### src/rtl/seq_sub_16b_pkg.sv
// Shared definitions for the nibble-serial subtractor: nibble width, FSM
// encoding and the sizing helpers derived from the operand width.
package seq_sub_16b_pkg;

    localparam int NIB_W = 4;

    typedef enum logic [1:0] {
        ST_IDLE = 2'b00,
        ST_RUN  = 2'b01,
        ST_DONE = 2'b10
    } state_t;

    // Number of nibble steps needed to cover an operand of the given width.
    function automatic int calc_nnib(input int width);
        return width / NIB_W;
    endfunction

    // Width of the nibble index counter; never narrower than one bit.
    function automatic int calc_idx_w(input int width);
        int n;
        n = width / NIB_W;
        return (n <= 1) ? 1 : $clog2(n);
    endfunction

endpackage

### src/rtl/seq_sub_16b_bla_sub_4b.sv
// Combinational 4-bit borrow-lookahead subtract slice.
// The subtraction a - b - bin is done as a + ~b + ~bin, so generate and
// propagate are formed on the inverted subtrahend and the carry chain is
// flattened into two-level lookahead terms. Borrow-out is the inverted
// carry-out.
module bla_sub_4b
    import seq_sub_16b_pkg::*;
(
    input  logic [NIB_W-1:0] a,
    input  logic [NIB_W-1:0] b,
    input  logic             bin,
    output logic [NIB_W-1:0] diff,
    output logic             bout
);

    logic [NIB_W-1:0] w_bn;
    logic [NIB_W-1:0] w_g;
    logic [NIB_W-1:0] w_p;
    logic [NIB_W-1:0] w_c;
    logic             w_cin;

    // Lookahead carries, each expressed directly in generate/propagate terms.
    // NOTE: every variable here is assigned on every evaluation, so no latch can be inferred.
    always_comb begin
        w_bn  = ~b;
        w_g   = a & w_bn;
        w_p   = a ^ w_bn;
        w_cin = ~bin;

        w_c[0] = w_g[0]
               | (w_p[0] & w_cin);
        w_c[1] = w_g[1]
               | (w_p[1] & w_g[0])
               | (w_p[1] & w_p[0] & w_cin);
        w_c[2] = w_g[2]
               | (w_p[2] & w_g[1])
               | (w_p[2] & w_p[1] & w_g[0])
               | (w_p[2] & w_p[1] & w_p[0] & w_cin);
        w_c[3] = w_g[3]
               | (w_p[3] & w_g[2])
               | (w_p[3] & w_p[2] & w_g[1])
               | (w_p[3] & w_p[2] & w_p[1] & w_g[0])
               | (w_p[3] & w_p[2] & w_p[1] & w_p[0] & w_cin);
    end

    assign diff = w_p ^ {w_c[2:0], w_cin};
    assign bout = ~w_c[3];

endmodule

### src/rtl/seq_sub_16b.sv
// Nibble-serial WIDTH-bit subtractor: diff = a - b - bin.
// One 4-bit lookahead slice is reused every RUN cycle, LSB nibble first,
// with the borrow carried between cycles in a register. A start/ready/done
// handshake fronts the datapath; ready is the only output decoded from
// state, everything else is registered.
module seq_sub_16b
    import seq_sub_16b_pkg::*;
#(
    parameter int WIDTH = 16
) (
    input  logic             clk,
    input  logic             rst,
    input  logic             start,
    output logic             ready,
    input  logic [WIDTH-1:0] a,
    input  logic [WIDTH-1:0] b,
    input  logic             bin,
    output logic [WIDTH-1:0] diff,
    output logic             bout,
    output logic             ovf,
    output logic             done
);

    localparam int NNIB  = calc_nnib(WIDTH);
    localparam int IDX_W = calc_idx_w(WIDTH);

    state_t           r_state;
    logic [WIDTH-1:0] r_a;
    logic [WIDTH-1:0] r_b;
    logic             r_borrow;
    logic [IDX_W-1:0] r_idx;
    logic [WIDTH-1:0] r_diff;
    logic             r_bout;
    logic             r_ovf;
    logic             r_done;

    logic             w_accept;
    logic             w_last;
    logic [NIB_W-1:0] w_a_nib;
    logic [NIB_W-1:0] w_b_nib;
    logic [NIB_W-1:0] w_nib_diff;
    logic             w_nib_bout;

    assign ready    = (r_state == ST_IDLE);
    assign w_accept = ready & start;
    assign w_last   = (r_idx == IDX_W'(NNIB - 1));

    // Select the operand nibbles for the step currently being processed.
    assign w_a_nib = r_a[NIB_W*int'(r_idx) +: NIB_W];
    assign w_b_nib = r_b[NIB_W*int'(r_idx) +: NIB_W];

    bla_sub_4b u_slice (
        .a    (w_a_nib),
        .b    (w_b_nib),
        .bin  (r_borrow),
        .diff (w_nib_diff),
        .bout (w_nib_bout)
    );

    // Capture the operands on accept; they are only read during RUN.
    // NOTE: pure datapath registers with no reset; they are always loaded before they are read.
    always_ff @(posedge clk) begin
        if (w_accept) begin
            r_a <= a;
            r_b <= b;
        end
    end

    // Handshake FSM and the per-nibble result, borrow and flag updates.
    // NOTE: non-blocking assignments keep every register sampling pre-edge values, like real flops.
    always_ff @(posedge clk) begin
        if (rst) begin
            r_state  <= ST_IDLE;
            r_idx    <= '0;
            r_borrow <= 1'b0;
            r_diff   <= '0;
            r_bout   <= 1'b0;
            r_ovf    <= 1'b0;
            r_done   <= 1'b0;
        end else begin
            r_done <= 1'b0;
            case (r_state)
                ST_IDLE: begin
                    if (w_accept) begin
                        r_borrow <= bin;
                        r_idx    <= '0;
                        r_state  <= ST_RUN;
                    end
                end
                ST_RUN: begin
                    r_diff[NIB_W*int'(r_idx) +: NIB_W] <= w_nib_diff;
                    r_borrow <= w_nib_bout;
                    if (w_last) begin
                        // Result MSB comes from the slice output of this final step.
                        r_bout  <= w_nib_bout;
                        r_ovf   <= (r_a[WIDTH-1] != r_b[WIDTH-1]) &&
                                   (w_nib_diff[NIB_W-1] != r_a[WIDTH-1]);
                        r_done  <= 1'b1;
                        r_state <= ST_DONE;
                    end else begin
                        r_idx <= r_idx + IDX_W'(1);
                    end
                end
                ST_DONE: begin
                    r_state <= ST_IDLE;
                end
                default: begin
                    r_state <= ST_IDLE;
                end
            endcase
        end
    end

    assign diff = r_diff;
    assign bout = r_bout;
    assign ovf  = r_ovf;
    assign done = r_done;

endmodule

### config.mk
export PLATFORM = ihp-sg13g2
export DESIGN_NAME = seq_sub_16b
export DESIGN_NICKNAME = d
export VERILOG_FILES = /design/src/rtl/seq_sub_16b_pkg.sv /design/src/rtl/seq_sub_16b_bla_sub_4b.sv /design/src/rtl/seq_sub_16b.sv
export SDC_FILE = /design/constraint.sdc
export NUM_CORES = 1
export LEC_CHECK = 0
export BUFFER_PORTS_ARGS = -buffer_cell sg13g2_buf_1
export CORE_ASPECT_RATIO = 1.5
export CORE_MARGIN = 20
export CORE_UTILIZATION = 45
export CTS_CLUSTER_DIAMETER = 30
export DETAILED_ROUTE_END_ITERATION = 16
export PLACE_DENSITY = 0.7
export SETUP_SLACK_MARGIN = 0.5
export SLEW_MARGIN = 20
export SYNTH_ARGS = -nofsm -noshare
export SYNTH_HDL_FRONTEND = slang
export SYNTH_SLANG_ARGS = --single-unit
### constraint.sdc
create_clock -name clk -period 3 [get_ports clk]
set_input_delay 0.15 -clock clk [delete_from_list [all_inputs] [get_ports clk]]
set_output_delay 0.15 -clock clk [all_outputs]
set_load 0.03 [all_outputs]
==> impl_results.md, run 1 <==
- Outcome: finished, final reports clean
- Worst setup EP type: flop
- RSZ-0062 raised after global routing: no
- H-tree Lvls: 3
- Simple-gate share of the synthesized area: 12.4%
- Cell variety after synth: 27
- Critical path, cell by cell: mux4_1 > nand2b_1 > a221oi_1 > mux2_1 > nor4_2 > mux2_1 > a21oi_2
- Xor and xnor area share after synthesis: 1.78%
- Final period util: 68.3%
- Root buffer cell: buf_4
- Vias per Instance: 5.22
- Global route overflow: 0
- Power, Total: 1.65 mW
- Nets: 388
- Worst VDD drop: 1840 uV
- Starting DRT DRC Count: 91
- Final WL: 8110 um
- Hold_buf cts: 0
- Most Frequent Cell on Critical Path: mux2_1
- Hpwl dp: 6750 um
- Diodes inserted: 0
- Largest net degree at the start of global routing: 9
- CP max stage delay: 0.37 ns
- Largest family of logic cells by synthesized area: multiplexers
- WL/cell: 23.2 um
- Setup TNS: 0 ns
- Syn Std Cell Area: 4880 um^2
- Synth-to-Final Area Change: 18.3%
- Startpoint types: flop
- Post-CTS Setup Inserts: 0
- Tmin final: 2.05 ns
- CP max FO: 6
- Share of layout cells above drive strength 1: 3.14%
- Core footprint: 10,500 um^2
- Lkg Pwr: 319 nW
- Post-CTS sizing: 0
- Total CTS buffers: 9
- Final Cell Area: 5780 um^2
- Total Routing Usage GR: 5.61%
- Fmax: 488 MHz
- Vias in the first global route: 1,919
- Critical path buffers and inverters: 0
- CTS Sinks: 56
- Die Area: 21,000 um^2
- Fin. Hold Viols: 0
- Crit path required time: 3.12 ns
- Max transition margin: 80.6%
- Cells after Synth: 230
- Tapcells: 0
- CTS tree: done
- HP Class: primary input to flop
- Max Root-Sink Buffers: 2
- # setup viols final: 0
- Sequential fraction of the synthesis area: 56.2%
- Synthesized area per cell: 21.2 um^2
- Cell Rows: 33
- Post-route ant nets: 0
- Initial antenna violation count: 0
- Pwr/cell area: 286 nW/um^2
- #FFs+latches synth: 56
- Clock slew at reported path FFs: 0.05 ns
- DRC viols: 0
- Synth warn: 1
- IO Pins: 56
- Die span in y: 168 um
- Total number of vias: 1,828
- Max-fanout violation count: 0
- Critical path's slowest cell: a221oi_1
- R2r worst-path depth: 7
- Drt first pass iters: 4
- Slew Viols, Final: 0
- Kind of critical path: flop to flop
- Post-DP Area: 5640 um^2
- CP Depth: 7
- Die Wd: 125 um
- Global-route wire length before repair: 12,800 um
- Post-synthesis compound-gate area fraction: 6.80%
- Max-Cap Viols: 0
- Port-buffer cells: 55
- Routability cong.: 0.515
- Worst EP arrival: 2.17 ns
- Synth Flop Type: dfrbpq_1
- Hold-critical path depth: 2
- Final clock skew: 0.00560 ns
- Worst Tran Pin Value: 0.487 ns
- Kind of cell adding the most delay to the critical path: multiplexers
- Initial Util: 46.3%
- Multiplexer share of the synthesized area: 19.2%
- Worst skew pair latency: 0.24 ns
[where the power goes]
group | internal, mW | switching, mW
combinational | 0.128 | 0.141
sequential | 1.09 | 0.0327
clock | 0.111 | 0.147
[worst paths after layout]
path            start       end  slack [ns]
max          r_idx[0]       ovf        0.95
min             b[13]   r_b[13]         0.1
max reg2reg  r_idx[0]       ovf        0.95
min reg2reg  diff[15]  diff[15]        0.30
[cell usage after synthesis (all sizes together) (3+ instances only)]
| cell type | instances | area (um^2) |
|---|---|---|
| a21oi | 20 | 187 |
| nand2b | 10 | 90.7 |
| o21ai | 9 | 81.6 |
| dfrbpq | 56 | 2740 |
| nand2 | 18 | 131 |
| nor2 | 18 | 131 |
| buf | 11 | 123 |
| inv | 8 | 43.5 |
| mux4 | 8 | 305 |
| xnor2 | 5 | 72.6 |
| mux2 | 35 | 635 |
| nor3 | 5 | 45.4 |
| and3 | 3 | 38.1 |
| nor2b | 12 | 109 |
[area by class of cell]
type / instances / area [um^2]
clock buffer: 9 / 131
timing repair buffer: 67 / 486
inverter: 8 / 43.5
sequential: 56 / 2740
tie: 56 / 406
multi-input combinational: 154 / 1960
fill: 605 / 4760
[logic make-up (layout without fill, tap and decap cells)]
group                  after synthesis  in the layout
AO/OA/AOI/OAI                       34             34
XOR/XNOR                             6              6
buffers and inverters               19             84
flip-flops                          56             56
multiplexers                        43             43
other                                1             56
AND/OR/NAND/NOR                     71             71
[metal layers]
| layer | track usage (%) | wire (um) | up-vias |
|---|---|---|---|
| Metal3 | 7.81 | 3230 | 27 |
| Metal5 | 0 | 0 | - |
| Metal1 | - | - | 1041 |
| Metal4 | 0.0445 | 133 | 0 |
| Metal2 | 15.5 | 4750 | 760 |
[cells in the final DEF, fill, tap and decap left out, drive strengths merged]
cell type	n
a21o	1
a21oi	20
a221oi	2
a22oi	2
and2	1
and3	3
buf	76
dfrbpq	56
inv	8
mux2	35
mux4	8
nand2	18
nand2b	10
nand3	1
nand4	1
nor2	18
nor2b	12
nor3	5
nor4	2
o21ai	9
tiehi	56
xnor2	5
xor2	1
[sequential cells by signal, indices dropped and copies added, names as in the netlist]
name and count:
bout 1, done 1, ovf 1, r_borrow 1, r_b 16, r_a 16
r_state 2, diff 16, r_idx 2
[stage by stage]
step                instances  hold WS [ns]  util [%]  setup slack, ns
global placement          341         0.282      53.6             1.01
detailed placement        341         0.290      53.6            0.961
finish                    350        0.0973      54.8            0.951
CTS                       350        0.0846      54.8            0.947
floorplan                 285         0.209         -             1.24
global route              350        0.0690      54.8            0.837
Power figures use the tool's default switching activity.
==> inputs of run 2 (changes only) <==
==> constraint.sdc (replaced) <==
create_clock -name clk -period 2 [get_ports clk]
set_input_delay 0.1 -clock clk [delete_from_list [all_inputs] [get_ports clk]]
set_output_delay 0.1 -clock clk [all_outputs]
set_load 0.03 [all_outputs]
==> run 2 against run 1 <==
Setup slack got worse by 0.54 ns. First-iteration DRC count rose by 20%. Critical path type unchanged. Largest cell class unchanged. Register-to-register slack worse by 0.54 ns. Power up 58%. Clock skew rose by 0.0054 ns. Utilization is 2.7 points higher. Combinational power rose by 78%.
==> impl_results.md, run 2 (same netlist as run 1, synthesis figures left out) <==
- Worst skew pair latency: 0.24 ns
- Worst EP arrival: 1.71 ns
- Drt first pass iters: 4
- CTS tree: done
- # setup viols final: 0
- Core footprint: 10,500 um^2
- R2r worst-path depth: 10
- CP max FO: 7
- Port-buffer cells: 55
- Total CTS buffers: 9
- Global route overflow: 0
- Commonest non-fill, non-tap cells in the layout: 89 x buf_1, 56 x tiehi, 54 x dfrbpq_1
- Initial antenna violation count: 0
- H-tree Lvls: 3
- Largest net degree at the start of global routing: 9
- Startpoint types: flop
- Worst Tran Pin Value: 0.492 ns
- Cell Rows: 33
- Kind of critical path: flop to flop
- Fin cells: 382
- Pwr/cell area: 431 nW/um^2
- HP Class: primary input to flop
- Crit path required time: 2.11 ns
- Max-Cap Viols: 0
- IO Pins: 56
- Routability cong.: 0.517
- Root buffer cell: buf_4
- Synth-to-Final Area Change: 24.1%
- Max transition margin: 80.4%
- Worst VDD drop: 3430 uV
- Max-fanout violation count: 0
- Die Wd: 125 um
- Fin. Hold Viols: 0
- Total number of vias: 1,983
- Outcome: finished, final reports clean
- Fmax: 628 MHz
- Slew Viols, Final: 0
- WL/cell: 22.6 um
- Hpwl dp: 6940 um
- Final clock skew: 0.0110 ns
- Vias per Instance: 5.19
- CTS Sinks: 56
- Die span in y: 168 um
- Tapcells: 0
- Final WL: 8640 um
- R2R Setup Slk: 0.41 ns
- Tmin final: 1.59 ns
- Placed cell count: 343
- Nets: 413
- Diodes inserted: 0
- Most common cell after layout, fill and taps aside: buf_1
- Lkg Pwr: 307 nW
- Share of layout cells above drive strength 1: 6.81%
- Setup TNS: 0 ns
- Vias in the first global route: 1,947
- Post-route ant nets: 0
- Clock slew at reported path FFs: 0.05 ns
- Total Routing Usage GR: 5.80%
- RSZ-0062 raised after global routing: yes
- Starting DRT DRC Count: 109
- Initial Util: 46.3%
- Final period util: 79.6%
- Die Area: 21,000 um^2
- Worst setup EP type: flop
- Final Core Density: 57.5%
- Max Root-Sink Buffers: 2
- DRC viols: 0
- Global-route wire length before repair: 13,100 um
- Hold-critical path depth: 2
[run 2: area by class of cell]
| class | instances | area [um^2] |
|---|---|---|
| fill | 568 | 4480 |
| sequential | 56 | 2750 |
| multi-input combinational | 154 | 1980 |
| timing repair buffer | 92 | 697 |
| tie | 56 | 406 |
| clock buffer | 16 | 181 |
| inverter | 8 | 43.5 |
[run 2: repair_timing]
action,CTS,global route
endpoints found under the setup margin,11,15
endpoints found under the hold margin,0,0
hold buffers,0,0
pin swaps,7,3
setup buffers,20,3
resized for setup,10,1
[run 2: final timing paths]
check | start | endpoint
worst max register to register | r_idx[0] | diff[3]
worst max-delay path | r_idx[0] | diff[3]
worst min register to register | diff[13] | diff[13]
worst min-delay path | b[14] | r_b[14]
[run 2: power by group]
group	internal (mW)	total [mW]	switching, mW
clock	0.205	0.444	0.238
sequential	1.64	1.69	0.0486
combinational	0.243	0.478	0.235
total	2.09	2.61	0.522
[run 2: stage by stage]
stage               instance area [um^2]  hold slack [ns]  setup WS [ns]  total power, mW
floorplan                           5280            0.159          0.260             2.01
global placement                    5670            0.284          0.311             2.12
detailed placement                  5670            0.291          0.268             2.12
CTS                                 6030           0.0282          0.429             2.61
global route                        6060          0.00359          0.335             2.71
finish                              6060           0.0413          0.409             2.61
[run 2: worst max-delay path, cell delays in order, from the launching register on]
cell and delay (ns):
dfrbpq_2 0.22, buf_2 0.09, mux4_1 0.21, nand2b_1 0.08
a221oi_1 0.19, buf_1 0.12, mux2_1 0.17, nor4_2 0.12
buf_2 0.14, a21oi_1 0.07, nor2_1 0.07
[run 2: per-layer routing]
metal   vias to the layer above  global-route usage [%]  wire length, um
Metal5                        -                       0                0
Metal4                        0                       0              287
Metal3                       43                    7.37             3240
Metal2                      837                    17.1             5110
Metal1                     1103                       -                -
==> inputs of run 3 (changes only) <==
--- a/config.mk
+++ b/config.mk
@@ -5,13 +5,14 @@
 export SDC_FILE = /design/constraint.sdc
 export NUM_CORES = 1
 export LEC_CHECK = 0
+export ABC_AREA = 1
 export BUFFER_PORTS_ARGS = -buffer_cell sg13g2_buf_1
 export CORE_ASPECT_RATIO = 1.5
 export CORE_MARGIN = 20
 export CORE_UTILIZATION = 45
 export CTS_CLUSTER_DIAMETER = 30
 export DETAILED_ROUTE_END_ITERATION = 16
-export PLACE_DENSITY = 0.7
+export PLACE_DENSITY = 0.73
 export SETUP_SLACK_MARGIN = 0.5
 export SLEW_MARGIN = 20
 export SYNTH_ARGS = -nofsm -noshare
==> constraint.sdc (replaced) <==
create_clock -name clk -period 1.4 [get_ports clk]
set_input_delay 0.07 -clock clk [delete_from_list [all_inputs] [get_ports clk]]
set_output_delay 0.07 -clock clk [all_outputs]
set_load 0.03 [all_outputs]
==> run 3 against run 2 <==
The run now ends with negative setup slack unresolved. Cell area up 14%. Sequential cell count unchanged. Synthesized cell count up 12%. Global-route usage up 0.73 points. Critical path type unchanged. Clock skew down 0.0061 ns. Area after synthesis down 3.9%. Highest routed layer is now Metal5. Register-to-register slack worse by 0.48 ns. Utilization up 11 points. Via count up 18%.
==> impl_results.md, run 3 <==
- Metal3 Routed Length: 3470 um
- H-tree Lvls: 3
- Routability cong.: 0.528
- Synth warn: 1
- IO Pins: 56
- Post-route ant nets: 0
- Initial Util: 46.7%
- Total Routing Usage GR: 6.53%
- Initial antenna violation count: 0
- Cell variety after synth: 22
- Synth-to-Final Area Change: 46.7%
- Global-route wire length before repair: 14,200 um
- Area contributors post-synth: dfrbpq_1 58%, mux2_1 10%, nand2_1 6.8%
- Placed cell count: 392
- Post-DP Area: 5660 um^2
- Synth top area share: 58.4%
- Synthesized area per cell: 18.3 um^2
- CP max stage delay: 0.23 ns
- Total CTS buffers: 9
- Cells after Synth: 257
- Commonest non-fill, non-tap cells in the layout: 106 x buf_1, 56 x tiehi, 53 x dfrbpq_1
- Metal4 WL post-DR: 365 um
- Root buffer cell: buf_4
- Crit path required time: 1.53 ns
- WL/cell: 22.1 um
- Global route overflow: 0
- Max-fanout violation count: 0
- CP max FO: 6
- Drt first pass iters: 4
- Worst skew pair latency: 0.24 ns
- Final WL: 10,300 um
- Setup TNS: -0.464 ns
- Total number of vias: 2,345
- DRC viols: 0
- Worst setup EP type: flop
- Metal2 wire length: 6450 um
- Starting DRT DRC Count: 127
- Top layer in use: Metal5
- RSZ-0062 raised after global routing: yes
- Final period util: 105%
- Nets: 504
- Outcome: finished, violations left
- Largest net degree at the start of global routing: 9
- Pwr/cell area: 541 nW/um^2
- Slew Viols, Final: 0
- Final WS setup: -0.0700 ns
- Final Cell Area: 6890 um^2
- HP Class: primary input to flop
- Worst VDD drop: 5060 uV
- Share of layout cells above drive strength 1: 17.0%
- Critical path's slowest cell: dfrbpq_2
- Max Root-Sink Buffers: 2
- Final clock skew: 0.00499 ns
- CTS Sinks: 56
- Syn Std Cell Area: 4690 um^2
- Tapcells: 0
- Sequential fraction of the synthesis area: 58.4%
- Vias in the first global route: 2,213
- Die Area: 20,400 um^2
- CTS tree: done
- Lkg Pwr: 245 nW
- Hpwl dp: 7250 um
- Synth cell count leaders: 56 x dfrbpq_1, 44 x nand2_1, 26 x mux2_1, 26 x o21ai_1, 23 x a21oi_1
- Critical path, cell by cell: buf_2 > nor2_2 > buf_1 > a22oi_1 > nand2_1 > xnor2_1 > nand3_1 > buf_2 > nand2_2 > nand2_2 > nand3_1 > nor2b_1 > nor2b_1
- Failing checks: negative setup slack
- Clock slew at reported path FFs: 0.05 ns
- Tmin final: 1.47 ns
- Startpoint types: flop
- Max transition margin: 84.3%
- Worst EP arrival: 1.60 ns
- Die Wd: 123 um
- Synth Flop Type: dfrbpq_1
- Max-Cap Viols: 0
- Synth area leader: dfrbpq_1
- # setup viols final: 11
- Cell Rows: 32
- Fin cells: 466
- Most common cell after layout, fill and taps aside: buf_1
- Port-buffer cells: 55
- Count leader, synth: dfrbpq_1
- Die span in y: 165 um
- #FFs+latches synth: 56
- Vias per Instance: 5.03
- Fin. Hold Viols: 0
- Kind of critical path: flop to flop
- Diodes inserted: 0
- Fmax: 680 MHz
- Worst Tran Pin Value: 0.394 ns
- Core footprint: 10,000 um^2
- Fillers: 496
-- run 3: report_power, final --
group / internal (mW) / switching (mW)
Clock: 0.237 / 0.318
Sequential: 2.34 / 0.0669
Combinational: 0.373 / 0.389
-- run 3: logic make-up after synthesis --
family,synth area share [%]
AO/OA/AOI/OAI,11.2
XOR/XNOR,1.24
buffers and inverters,4.21
flip-flops,58.4
multiplexers,10.1
other,0.155
AND/OR/NAND/NOR,14.7
-- run 3: worst paths after layout --
check           end  slack, ns     start  depth (start not counted)
min          r_a[0]       0.02      a[0]                          2
max reg2reg     ovf      -0.07  r_idx[0]                         13
min reg2reg  r_b[4]       0.32    r_b[4]                          2
max             ovf      -0.07  r_idx[0]                         13
-- run 3: through the flow --
stage / utilization [%] / setup slack (ns) / hold slack (ns) / power (mW)
CTS: 62.5 / 0.0164 / 0.0000418 / 3.61
global placement: 56.3 / 0.00844 / 0.237 / 2.95
finish: 68.6 / -0.0700 / 0.0225 / 3.73
floorplan: - / 0.177 / 0.123 / 2.79
global route: 68.6 / -0.201 / 0.000253 / 3.88
detailed placement: 56.3 / -0.0731 / 0.239 / 2.97
-- run 3: cell type report --
type / instances / area, um^2 / area share (%)
sequential: 56 / 2750 / 39.9
multi-input combinational: 173 / 1900 / 27.6
timing repair buffer: 153 / 1580 / 22.9
tie: 56 / 406 / 5.90
clock buffer: 9 / 131 / 1.90
inverter: 19 / 120 / 1.74
-- run 3: routing by layer --
metal / vias up / global-route usage, %
Metal2: 1015 / 19.3
Metal3: 56 / 8.48
Metal1: 1272 / -
Metal5: - / 0
Metal4: 2 / 0
-- run 3: timing repair --
item / 4_1_cts / 5_1_grt
resized for setup: 36 / 32
pin swaps: 11 / 10
setup buffers: 24 / 14
endpoints found under the setup margin: 51 / 54
hold buffers: 10 / 17
hold endpoints to repair: 10 / 17
-- run 3: worst max-delay path: cells and delay by family (launching register included) --
family                 cells  cell delay [ns]
AO/OA/AOI/OAI              1             0.07
XOR/XNOR                   1             0.12
buffers and inverters      3             0.32
flip-flops                 1             0.23
AND/OR/NAND/NOR            8             0.63
